### src/rtl/rf_pkg.sv
// Shared definitions for the register-file BIST: pattern encodings, FSM states
// and the data-pattern generator.
package rf_pkg;

    // Widest register the pattern generator can describe; callers keep the low XLEN bits.
    localparam int PAT_MAX_W = 64;

    localparam logic [1:0] PAT_ADDR  = 2'd0;
    localparam logic [1:0] PAT_NADDR = 2'd1;
    localparam logic [1:0] PAT_CHK   = 2'd2;
    localparam logic [1:0] PAT_WALK  = 2'd3;

    typedef enum logic [2:0] {
        S_IDLE,
        S_WRITE,
        S_READ,
        S_DRAIN,
        S_DONE
    } state_e;

    function automatic logic [PAT_MAX_W-1:0] pat(input logic [1:0]  sel,
                                                  input logic [31:0] idx,
                                                  input int unsigned xlen);
        logic [PAT_MAX_W-1:0] v;
        case (sel)
            PAT_ADDR:  v = {32'd0, idx};
            PAT_NADDR: v = ~{32'd0, idx};
            PAT_CHK:   v = idx[0] ? {16{4'h5}} : {16{4'hA}};
            default:   v = 64'd1 << (idx % xlen);
        endcase
        return v;
    endfunction

endpackage

### src/rtl/regfile_bist_if.sv
// Control/status bundle of the register-file BIST engine.
interface regfile_bist_if #(
    parameter int AW = 5
) ();
    logic          start;
    logic [1:0]    pattern_sel;
    logic          inject;
    logic [AW-1:0] inject_addr;
    logic          busy;
    logic          done;
    logic          pass;
    logic          err1;
    logic          err2;
    logic [AW-1:0] fail_addr;
    logic [AW+1:0] err_count;

    modport master (
        output start, pattern_sel, inject, inject_addr,
        input  busy, done, pass, err1, err2, fail_addr, err_count
    );

    modport slave (
        input  start, pattern_sel, inject, inject_addr,
        output busy, done, pass, err1, err2, fail_addr, err_count
    );
endinterface

### src/rtl/regfile_param.sv
// Parametrised register file: one synchronous write port, two combinational
// read ports, optional hardwired-zero register 0, no write-to-read bypass.
module regfile_param #(
    parameter  int XLEN     = 32,
    parameter  int NREGS    = 32,
    parameter  int ZERO_REG = 1,
    localparam int AW       = $clog2(NREGS)
) (
    input  logic            clk,
    input  logic            we,
    input  logic [AW-1:0]   waddr,
    input  logic [XLEN-1:0] wdata,
    input  logic [AW-1:0]   raddr1,
    output logic [XLEN-1:0] rdata1,
    input  logic [AW-1:0]   raddr2,
    output logic [XLEN-1:0] rdata2
);

    logic [XLEN-1:0] mem [NREGS];

    // NOTE: storage is deliberately left without reset so it maps onto plain RAM/flops.
    always_ff @(posedge clk) begin
        if (we && !(ZERO_REG != 0 && waddr == '0)) begin
            mem[waddr] <= wdata;
        end
    end

    assign rdata1 = (ZERO_REG != 0 && raddr1 == '0) ? '0 : mem[raddr1];
    assign rdata2 = (ZERO_REG != 0 && raddr2 == '0) ? '0 : mem[raddr2];

endmodule

### src/rtl/regfile_bist.sv
// BIST engine: fills the register file with a pattern, reads it back through both
// ports (ascending / descending) and reports pass, first failing address and count.
module regfile_bist
    import rf_pkg::*;
#(
    parameter int XLEN     = 32,
    parameter int NREGS    = 32,
    parameter int AW       = $clog2(NREGS),
    parameter int ZERO_REG = 1
) (
    input  logic           clk,
    input  logic           reset,
    regfile_bist_if.slave  bus
);

    localparam logic [AW-1:0] LAST = AW'(NREGS - 1);

    state_e          state;
    logic [AW-1:0]   idx;
    logic [1:0]      sel_q;
    logic            inj_q;
    logic [AW-1:0]   inj_addr_q;
    logic            busy_q, done_q, pass_q, err1_q, err2_q;
    logic [AW-1:0]   fail_addr_q;
    logic [AW+1:0]   err_count_q;

    logic [XLEN-1:0] rd1_q, rd2_q, exp1_q, exp2_q;
    logic [AW-1:0]   a1_q, a2_q;
    logic            cmp_valid_q;

    logic [XLEN-1:0] wr_data, rdata1, rdata2, exp1_d, exp2_d;
    logic [PAT_MAX_W-1:0] wr_full, exp1_full, exp2_full;
    logic [AW-1:0]   raddr2;
    logic            mis1, mis2;
    logic [AW+2:0]   cnt_sum;
    logic [AW+1:0]   cnt_next;

    assign raddr2 = LAST - idx;

    // NOTE: every always_comb output gets a value on every path, so no latches appear.
    always_comb begin
        wr_full   = pat(sel_q, 32'(idx), XLEN);
        exp1_full = pat(sel_q, 32'(idx), XLEN);
        exp2_full = pat(sel_q, 32'(raddr2), XLEN);
        wr_data   = wr_full[XLEN-1:0];
        exp1_d    = exp1_full[XLEN-1:0];
        exp2_d    = exp2_full[XLEN-1:0];
        if (inj_q && idx == inj_addr_q) wr_data[0] = ~wr_data[0];
        if (ZERO_REG != 0 && idx == '0)    exp1_d = '0;
        if (ZERO_REG != 0 && raddr2 == '0) exp2_d = '0;
    end

    always_comb begin
        mis1     = cmp_valid_q && (rd1_q != exp1_q);
        mis2     = cmp_valid_q && (rd2_q != exp2_q);
        cnt_sum  = {1'b0, err_count_q} + {{(AW+2){1'b0}}, mis1} + {{(AW+2){1'b0}}, mis2};
        cnt_next = cnt_sum[AW+2] ? '1 : cnt_sum[AW+1:0];
    end

    regfile_param #(
        .XLEN     (XLEN),
        .NREGS    (NREGS),
        .ZERO_REG (ZERO_REG)
    ) u_rf (
        .clk    (clk),
        .we     (state == S_WRITE),
        .waddr  (idx),
        .wdata  (wr_data),
        .raddr1 (idx),
        .rdata1 (rdata1),
        .raddr2 (raddr2),
        .rdata2 (rdata2)
    );

    // NOTE: sequential state uses non-blocking assignments only; later writes in the block win.
    always_ff @(posedge clk or negedge reset) begin
        if (!reset) begin
            state       <= S_IDLE;
            idx         <= '0;
            sel_q       <= '0;
            inj_q       <= 1'b0;
            inj_addr_q  <= '0;
            busy_q      <= 1'b0;
            done_q      <= 1'b0;
            pass_q      <= 1'b0;
            err1_q      <= 1'b0;
            err2_q      <= 1'b0;
            fail_addr_q <= '0;
            err_count_q <= '0;
            rd1_q       <= '0;
            rd2_q       <= '0;
            exp1_q      <= '0;
            exp2_q      <= '0;
            a1_q        <= '0;
            a2_q        <= '0;
            cmp_valid_q <= 1'b0;
        end else begin
            busy_q      <= (state != S_IDLE);
            done_q      <= 1'b0;
            cmp_valid_q <= 1'b0;

            // Checker: compares the read data registered in the previous cycle.
            if (mis1 || mis2) begin
                if (!(err1_q || err2_q)) fail_addr_q <= mis1 ? a1_q : a2_q;
                if (mis1) err1_q <= 1'b1;
                if (mis2) err2_q <= 1'b1;
                err_count_q <= cnt_next;
            end

            case (state)
                S_IDLE: begin
                    if (bus.start) begin
                        sel_q       <= bus.pattern_sel;
                        inj_q       <= bus.inject;
                        inj_addr_q  <= bus.inject_addr;
                        err1_q      <= 1'b0;
                        err2_q      <= 1'b0;
                        fail_addr_q <= '0;
                        err_count_q <= '0;
                        pass_q      <= 1'b0;
                        idx         <= '0;
                        state       <= S_WRITE;
                    end
                end
                S_WRITE: begin
                    if (idx == LAST) begin
                        idx   <= '0;
                        state <= S_READ;
                    end else begin
                        idx <= idx + 1'b1;
                    end
                end
                S_READ: begin
                    rd1_q       <= rdata1;
                    rd2_q       <= rdata2;
                    exp1_q      <= exp1_d;
                    exp2_q      <= exp2_d;
                    a1_q        <= idx;
                    a2_q        <= raddr2;
                    cmp_valid_q <= 1'b1;
                    if (idx == LAST) state <= S_DRAIN;
                    else             idx   <= idx + 1'b1;
                end
                S_DRAIN: state <= S_DONE;
                S_DONE: begin
                    done_q <= 1'b1;
                    pass_q <= (err_count_q == '0);
                    state  <= S_IDLE;
                end
                default: state <= S_IDLE;
            endcase
        end
    end

    assign bus.busy      = busy_q;
    assign bus.done      = done_q;
    assign bus.pass      = pass_q;
    assign bus.err1      = err1_q;
    assign bus.err2      = err2_q;
    assign bus.fail_addr = fail_addr_q;
    assign bus.err_count = err_count_q;

endmodule

### src/flat_wrapper.sv
// flat-port wrapper written by rule: the top's interface ports become plain ports
module regfile_bist_flat import rf_pkg::*;
#(
    parameter int XLEN     = 32,
    parameter int NREGS    = 32,
    parameter int AW       = $clog2(NREGS),
    parameter int ZERO_REG = 1
)
  (clk, reset, bus_start, bus_pattern_sel, bus_inject, bus_inject_addr, bus_busy, bus_done, bus_pass, bus_err1, bus_err2, bus_fail_addr, bus_err_count);
  regfile_bist_if #(.AW(AW)) bus_i ();
  input  logic clk;
  input  logic reset;
  input wire logic [$bits(bus_i.start)-1:0] bus_start;
  input wire logic [$bits(bus_i.pattern_sel)-1:0] bus_pattern_sel;
  input wire logic [$bits(bus_i.inject)-1:0] bus_inject;
  input wire logic [$bits(bus_i.inject_addr)-1:0] bus_inject_addr;
  output wire logic [$bits(bus_i.busy)-1:0] bus_busy;
  output wire logic [$bits(bus_i.done)-1:0] bus_done;
  output wire logic [$bits(bus_i.pass)-1:0] bus_pass;
  output wire logic [$bits(bus_i.err1)-1:0] bus_err1;
  output wire logic [$bits(bus_i.err2)-1:0] bus_err2;
  output wire logic [$bits(bus_i.fail_addr)-1:0] bus_fail_addr;
  output wire logic [$bits(bus_i.err_count)-1:0] bus_err_count;
  assign bus_i.start = bus_start;
  assign bus_i.pattern_sel = bus_pattern_sel;
  assign bus_i.inject = bus_inject;
  assign bus_i.inject_addr = bus_inject_addr;
  assign bus_busy = bus_i.busy;
  assign bus_done = bus_i.done;
  assign bus_pass = bus_i.pass;
  assign bus_err1 = bus_i.err1;
  assign bus_err2 = bus_i.err2;
  assign bus_fail_addr = bus_i.fail_addr;
  assign bus_err_count = bus_i.err_count;
  regfile_bist #(.XLEN(XLEN), .NREGS(NREGS), .AW(AW), .ZERO_REG(ZERO_REG)) u_core (.clk(clk), .reset(reset), .bus(bus_i));
endmodule
### config.mk
export PLATFORM = asap7
export DESIGN_NAME = regfile_bist_flat
export DESIGN_NICKNAME = d
export VERILOG_FILES = /design/src/rtl/rf_pkg.sv /design/src/rtl/regfile_bist_if.sv /design/src/rtl/regfile_param.sv /design/src/rtl/regfile_bist.sv /design/src/flat_wrapper.sv
export SDC_FILE = /design/constraint.sdc
export NUM_CORES = 2
export LEC_CHECK = 0
export ABC_AREA = 0
export BUFFER_PORTS_ARGS = -buffer_cell BUFx4_ASAP7_75t_R
export CORE_MARGIN = 1
export CORE_UTILIZATION = 30
export CORNER = BC
export CTS_CLUSTER_DIAMETER = 40
export CTS_CLUSTER_SIZE = 20
export DETAILED_ROUTE_END_ITERATION = 8
export RECOVER_POWER = 50
export SETUP_SLACK_MARGIN = 40.0
export SLEW_MARGIN = 0
export SYNTH_ARGS = -nofsm -noshare
export SYNTH_HDL_FRONTEND = slang
export SYNTH_SLANG_ARGS = --single-unit
### constraint.sdc
# times in ps, capacitances in fF
create_clock -name clk -period 540 [get_ports clk]
set_input_delay 0 -clock clk [delete_from_list [all_inputs] [get_ports clk]]
set_output_delay 0 -clock clk [all_outputs]
set_load 0.5 [all_outputs]
# Word-level counts from Yosys, hierarchy flattened
# Memories as Yosys holds them, arrays and structs flattened.
# Index checks and enable logic that the tools add are counted.
[word_totals] elab_cells=102 mem_count=1 reg_bits=172 mem_bits_rw=1024 in_bits=11 output_inout_bits=17
[classes] bitwise=3 eq_ne=14 shifts=2 n_addsub=4 n_reduce_logical=19 muxes=40
[mem_list] name="u_core.u_rf.mem" depth=32 width=32 rd=2 rd_clocked_by_memory_dff=0 write_ports=1 line_no="regfile_param.sv:19" rtl="logic [XLEN-1:0] mem [NREGS];"
[ops] cell="$mux 32" n=6
[ops] cell="$pmux 32 s3" n=2
[ops] cell="$ne 32x32->1" n=2
[ops] cell="$not 5->32" n=2
[ops] cell="$shl 1x5->32 const A" n=2
[ops] cell="$mux 5" n=8
[ops] cell="$mux 7" n=4
[ops] cell="$pmux 5 s3" n=1
[ops] cell="$mux 1" n=14
[ops] cell="$pmux 3 s4" n=1
[ops] cell="$logic_not 5->1" n=2
[ops] cell="$mux 3" n=3
[ops] cell="$add 7x1->8" n=1
[ops] cell="$add 8x1->8" n=1
[ops] cell="$logic_not 7->1" n=1
[ops] cell="$eq 3x2->1 const B" n=2
[ops] cell="$reduce_and 3->1" n=2
[ops] cell="$reduce_bool 3->1" n=2
[ops] cell="$add 5x1->5 const B" n=1
[ops] cell="$eq 5x5->1" n=1
[ops] cell="$eq 5x5->1 const B" n=1
[ops] cell="$sub 5x5->5 const A" n=1
[ops] cell="$logic_and 1x1->1" n=4
[ops] cell="$ne 2x1->1 const B" n=2
[ops] cell="13 further kinds" n=16

# Depth between registers and ports, before layout
[logic_depth] depth_word=8 depth_mapped=11 ltp_nobuf=8

# Hierarchy
# From an unflattened synthesis, not the netlist that was laid out.
[hier_totals] cells_unflattened=8072 hier_area_um2=960.064
[modules_own_cells] mod="regfile_param" instances=1 area_each_um2=832.022 seq_area_each_um2=289.267 cells_per_inst=7259
[modules_own_cells] mod="regfile_bist" instances=1 area_each_um2=128.042 seq_area_each_um2=65.202 cells_per_inst=813

# Least setup slack after synthesis
# OpenSTA, ideal clock, no wires.
[synth_timing] path_type="register -> register" start="register u_core.idx[2]" end="memory u_core.u_rf.mem[5][11]" setup_slack_ps=289.8 arrival_ps=236.1 stages_incl_launch_ff=9 n_path_buf=3 setup_time_ps=14.1 cell_sequence="DFFASRHQNx1 -> INVx1 -> AND3x1 -> BUFx2 -> AND3x1 -> BUFx2 -> NAND2x1 -> BUFx4f -> OAI21x1"
[synth_between] elab_chain_len=5 word_cells_on_any_way=7
[synth_rtl] element="start, declared" line_no="regfile_bist.sv:19" rtl="logic [AW-1:0] idx;"
[synth_rtl] element="start signal, assigned" line_no="regfile_bist.sv:130" rtl="idx <= idx + 1'b1;"
[synth_rtl] element="start signal, assigned" line_no="regfile_bist.sv:142" rtl="else idx <= idx + 1'b1;"
[synth_rtl] element="$logic_not 5->1" line_no="regfile_param.sv:23" rtl="if (we && !(ZERO_REG != 0 && waddr == '0)) begin"
[synth_rtl] element="$logic_not 1->1" line_no="regfile_param.sv:23"
[synth_rtl] element="$logic_and 1x1->1" line_no="regfile_param.sv:23"
[synth_rtl] element="$mux 1" line_no="regfile_param.sv:23"
[synth_rtl] element="$mux 1 (not written as such)" line_no="regfile_param.sv:24" rtl="mem[waddr] <= wdata;"
[synth_rtl] element="end, declared" line_no="regfile_param.sv:19"
# Parallel ways exist; a longest one is shown, timed or not.

# Worst setup path in the final report
[layout_timing] start="register u_core.idx[1]" end="memory u_core.u_rf.mem[29][8]"
# The elaborated chain is that of the path after synthesis.

==> impl_metrics.tcl <==
set metrics [dict create \
    synth_warnings 2 \
    synth_top_area_share_pct 32.6 \
    yosys-top-cells-area "DFFHQNx1 33%, OA211x2 12%, NAND2x1 11%" \
    hold_path.class "in2reg" \
    grt_pass1_wl_um 35800 \
    gr-usage-m3_pct 18.7 \
    final_cell_mix "1088 x NAND2x1, 992 x DFFHQNx1, 906 x OA211x2" \
    cts-resized-gates 0 \
    grt_usage_pct 9.35 \
    p_leak_nw 587 \
    grt_util_m4_pct 3.38 \
    layout_commonest_cell "NAND2x1" \
    skew_ps 11.1 \
    wl_um 25800 \
    syn_area_um2 888 \
    synth_area_per_cell_um2 0.133 \
    clock_path_buffers 3 \
    path_class "reg2reg" \
    hold_path_depth 9 \
    async_flop_share_pct 14.8 \
    busiest_layer "M2" \
    layout-drive-gt1-share_pct 30.6 \
    peakVddDrop_uv 7280 \
    via_count 64337 \
    grt-ovfl-total 0 \
    clock-sinks 1164 \
    dp_hpwl_um 17600 \
    path_max_fanout 84 \
    worstPathCellList "BUFx6f > NAND2x1 > OR3x1 > BUFx2 > NOR2x1 > AOI21x1" \
    num_rows 201 \
    cts_tree "built" \
    r2r_cells 6 \
    timing.fmax_ghz 2.00 \
    finalSetupViolCount 0 \
    finalPower_w 0.0187 \
    violations "max-capacitance violations, max-slew violations" \
    cp.arrival_ps 563 \
    post-route-period-util_pct 92.5 \
    cts_made_buffers 68 \
    die_x_um 56.4 \
    vias_per_cell 8.97 \
    yosys.area.top_type "DFFHQNx1" \
    tns_ps 0 \
    initial_core_util_pct 30.1 \
    gr-usage-m2_pct 22.4 \
    ys_seq_area_share_pct 39.9 \
    grt_pass1_vias 53293 \
    grt_max_degree 203 \
    drc 0 \
    endpoint_kind "flip-flop" \
    coreArea_mm2 0.00295 \
    die_h_um 56.4 \
    outcome "finished with violations" \
    rsz0062_at_grt "no" \
    synth_flop_cell "DFFHQNx1" \
    wire_per_inst_um 3.60 \
    ios 28 \
    tightest_slew_ps 492 \
    synthCells 6687 \
    crit_slowest_cell "NAND2x1" \
    synth_cell_types 43 \
    diodes 0 \
    ys_seq_elements 1164 \
    clockRootBuffer "BUFx16f" \
    die_area_mm2 0.00318 \
    startpoint_type "flip-flop" \
    gp_congestion 0.600 \
    period_needed_ps 499 \
    relSlewSlack_pct -53.8 \
    portBuffers 27 \
    antenna_left 0 \
    power.density_mw_per_mm2 20400 \
    drtIter0Drc 1865 \
    syn_to_final_growth_pct 3.42 \
    cp.required_ps 603 \
    hold_viol_final 0 \
    cts_hold_buf 80 \
    clk_pin_slew_ps 17 \
    drtPass1Iterations 5 \
    nets 6545 \
    cap_viol_max_count 2 \
    clock_latency_ps 84 \
    postCtsSetupBuffers 0 \
    drv_slew 256 \
    cts_max_level 3 \
    cp_slowest_stage_delay_ps 92 \
]
-- where the power goes --
| group | total, W | switching, W | internal (W) |
|---|---|---|---|
| Clock | 0.00300 | 0.00119 | 0.00181 |
| Combinational | 0.00898 | 0.00459 | 0.00439 |
| Sequential | 0.00673 | 0.00134 | 0.00539 |
-- worst paths after layout --
kind,start,slack (ps),to
min in group asynchronous,reset,33,u_core.rd1_q[3]
worst max-delay path,u_core.idx[1],41,u_core.u_rf.mem[29][8]
worst max register to register,u_core.idx[1],41,u_core.u_rf.mem[29][8]
max in group asynchronous,reset,345,u_core.rd2_q[12]
worst min-delay path,bus_pattern_sel[1],24,u_core.sel_q[1]
worst min register to register,u_core.u_rf.mem[10][5],35,u_core.u_rf.mem[10][5]
-- area by class of cell --
| class | count | area, um^2 |
|---|---|---|
| Tie cell | 172 | 7.52 |
| Fill cell | 12915 | 2030 |
| Inverter | 553 | 24.3 |
| Timing Repair Buffer | 242 | 21.9 |
| Sequential cell | 1164 | 354 |
| Clock buffer | 99 | 33.0 |
| Tap cell | 605 | 17.6 |
| Clock inverter | 2 | 0.365 |
| Multi-Input combinational cell | 4333 | 459 |
-- logic make-up (layout without fill, tap and decap cells) --
kind of cell | after synthesis | after routing | synth area share [%]
buffers and inverters | 1189 | 896 | 8.33
AO/OA/AOI/OAI | 2744 | 2744 | 35.0
other | 1 | 172 | 0.00492
XOR/XNOR | 88 | 88 | 1.59
AND/OR/NAND/NOR | 1501 | 1501 | 15.2
flip-flops | 1164 | 1164 | 39.9
-- synth_stat cells, types with 2 or more instances --
library cell	instances
AND2x2	59
AND2x4	6
AND3x1	31
AND4x1	17
AO21x1	165
AO221x1	4
AO22x1	32
AO32x1	48
AOI21x1	642
BUFx2	496
BUFx3	107
BUFx4f	23
BUFx6f	9
DFFASRHQNx1	172
DFFHQNx1	992
INVx1	552
NAND2x1	1085
NAND2x2	4
NAND3x1	2
NOR2x1	83
NOR2x2	5
NOR3x1	3
OA211x2	906
OA21x2	563
OA22x2	12
OA31x2	2
OAI21x1	294
OAI22x1	71
OR2x2	12
OR3x1	53
OR4x1	139
XNOR2x2	43
XOR2x2	45
-- state kept, by name, indices dropped and copies added (netlist names), 3 cells and up --
signal	count
u_core.u_rf.mem	992
u_core.rd1_q	32
u_core.bus.err_count	7
u_core.a2_q	5
u_core.exp1_q	32
u_core.bus.fail_addr	5
u_core.rd2_q	32
u_core.inj_addr_q	5
u_core.exp2_q	32
u_core.idx	5
u_core.a1_q	5
u_core.state	3
-- metrics by stage --
| stage | instances | util (%) | hold slack (ps) | instance area (um^2) | setup WS (ps) |
|---|---|---|---|---|---|
| after floorplan | 6858 | - | -16.9 | 896 | 290 |
| after global placement | 6987 | 29.8 | 17.8 | 880 | 137 |
| after detailed placement | 6987 | 29.8 | 18.2 | 880 | 128 |
| after CTS | 7168 | 31.2 | 1.79 | 919 | 112 |
| after global routing | 7170 | 31.1 | 17.8 | 919 | 44.2 |
| final | 7170 | 31.1 | 24.3 | 919 | 40.7 |
-- per-layer routing --
| metal | vias to the layer above | wire length, um |
|---|---|---|
| M7 | - | 0 |
| M1 | 22709 | - |
| M5 | 2 | 383 |
| M3 | 4440 | 12400 |
| M6 | 0 | 2 |
| M2 | 36879 | 9740 |
| M4 | 307 | 3320 |
-- critical path, delay by kind of cell (launching register included) --
family | cells | cell delay [ps]
simple gates | 3 | 210
buf+inv | 2 | 100
flops | 1 | 80
compound gates | 1 | 24
No activity file was read; power rests on OpenSTA's default activity.
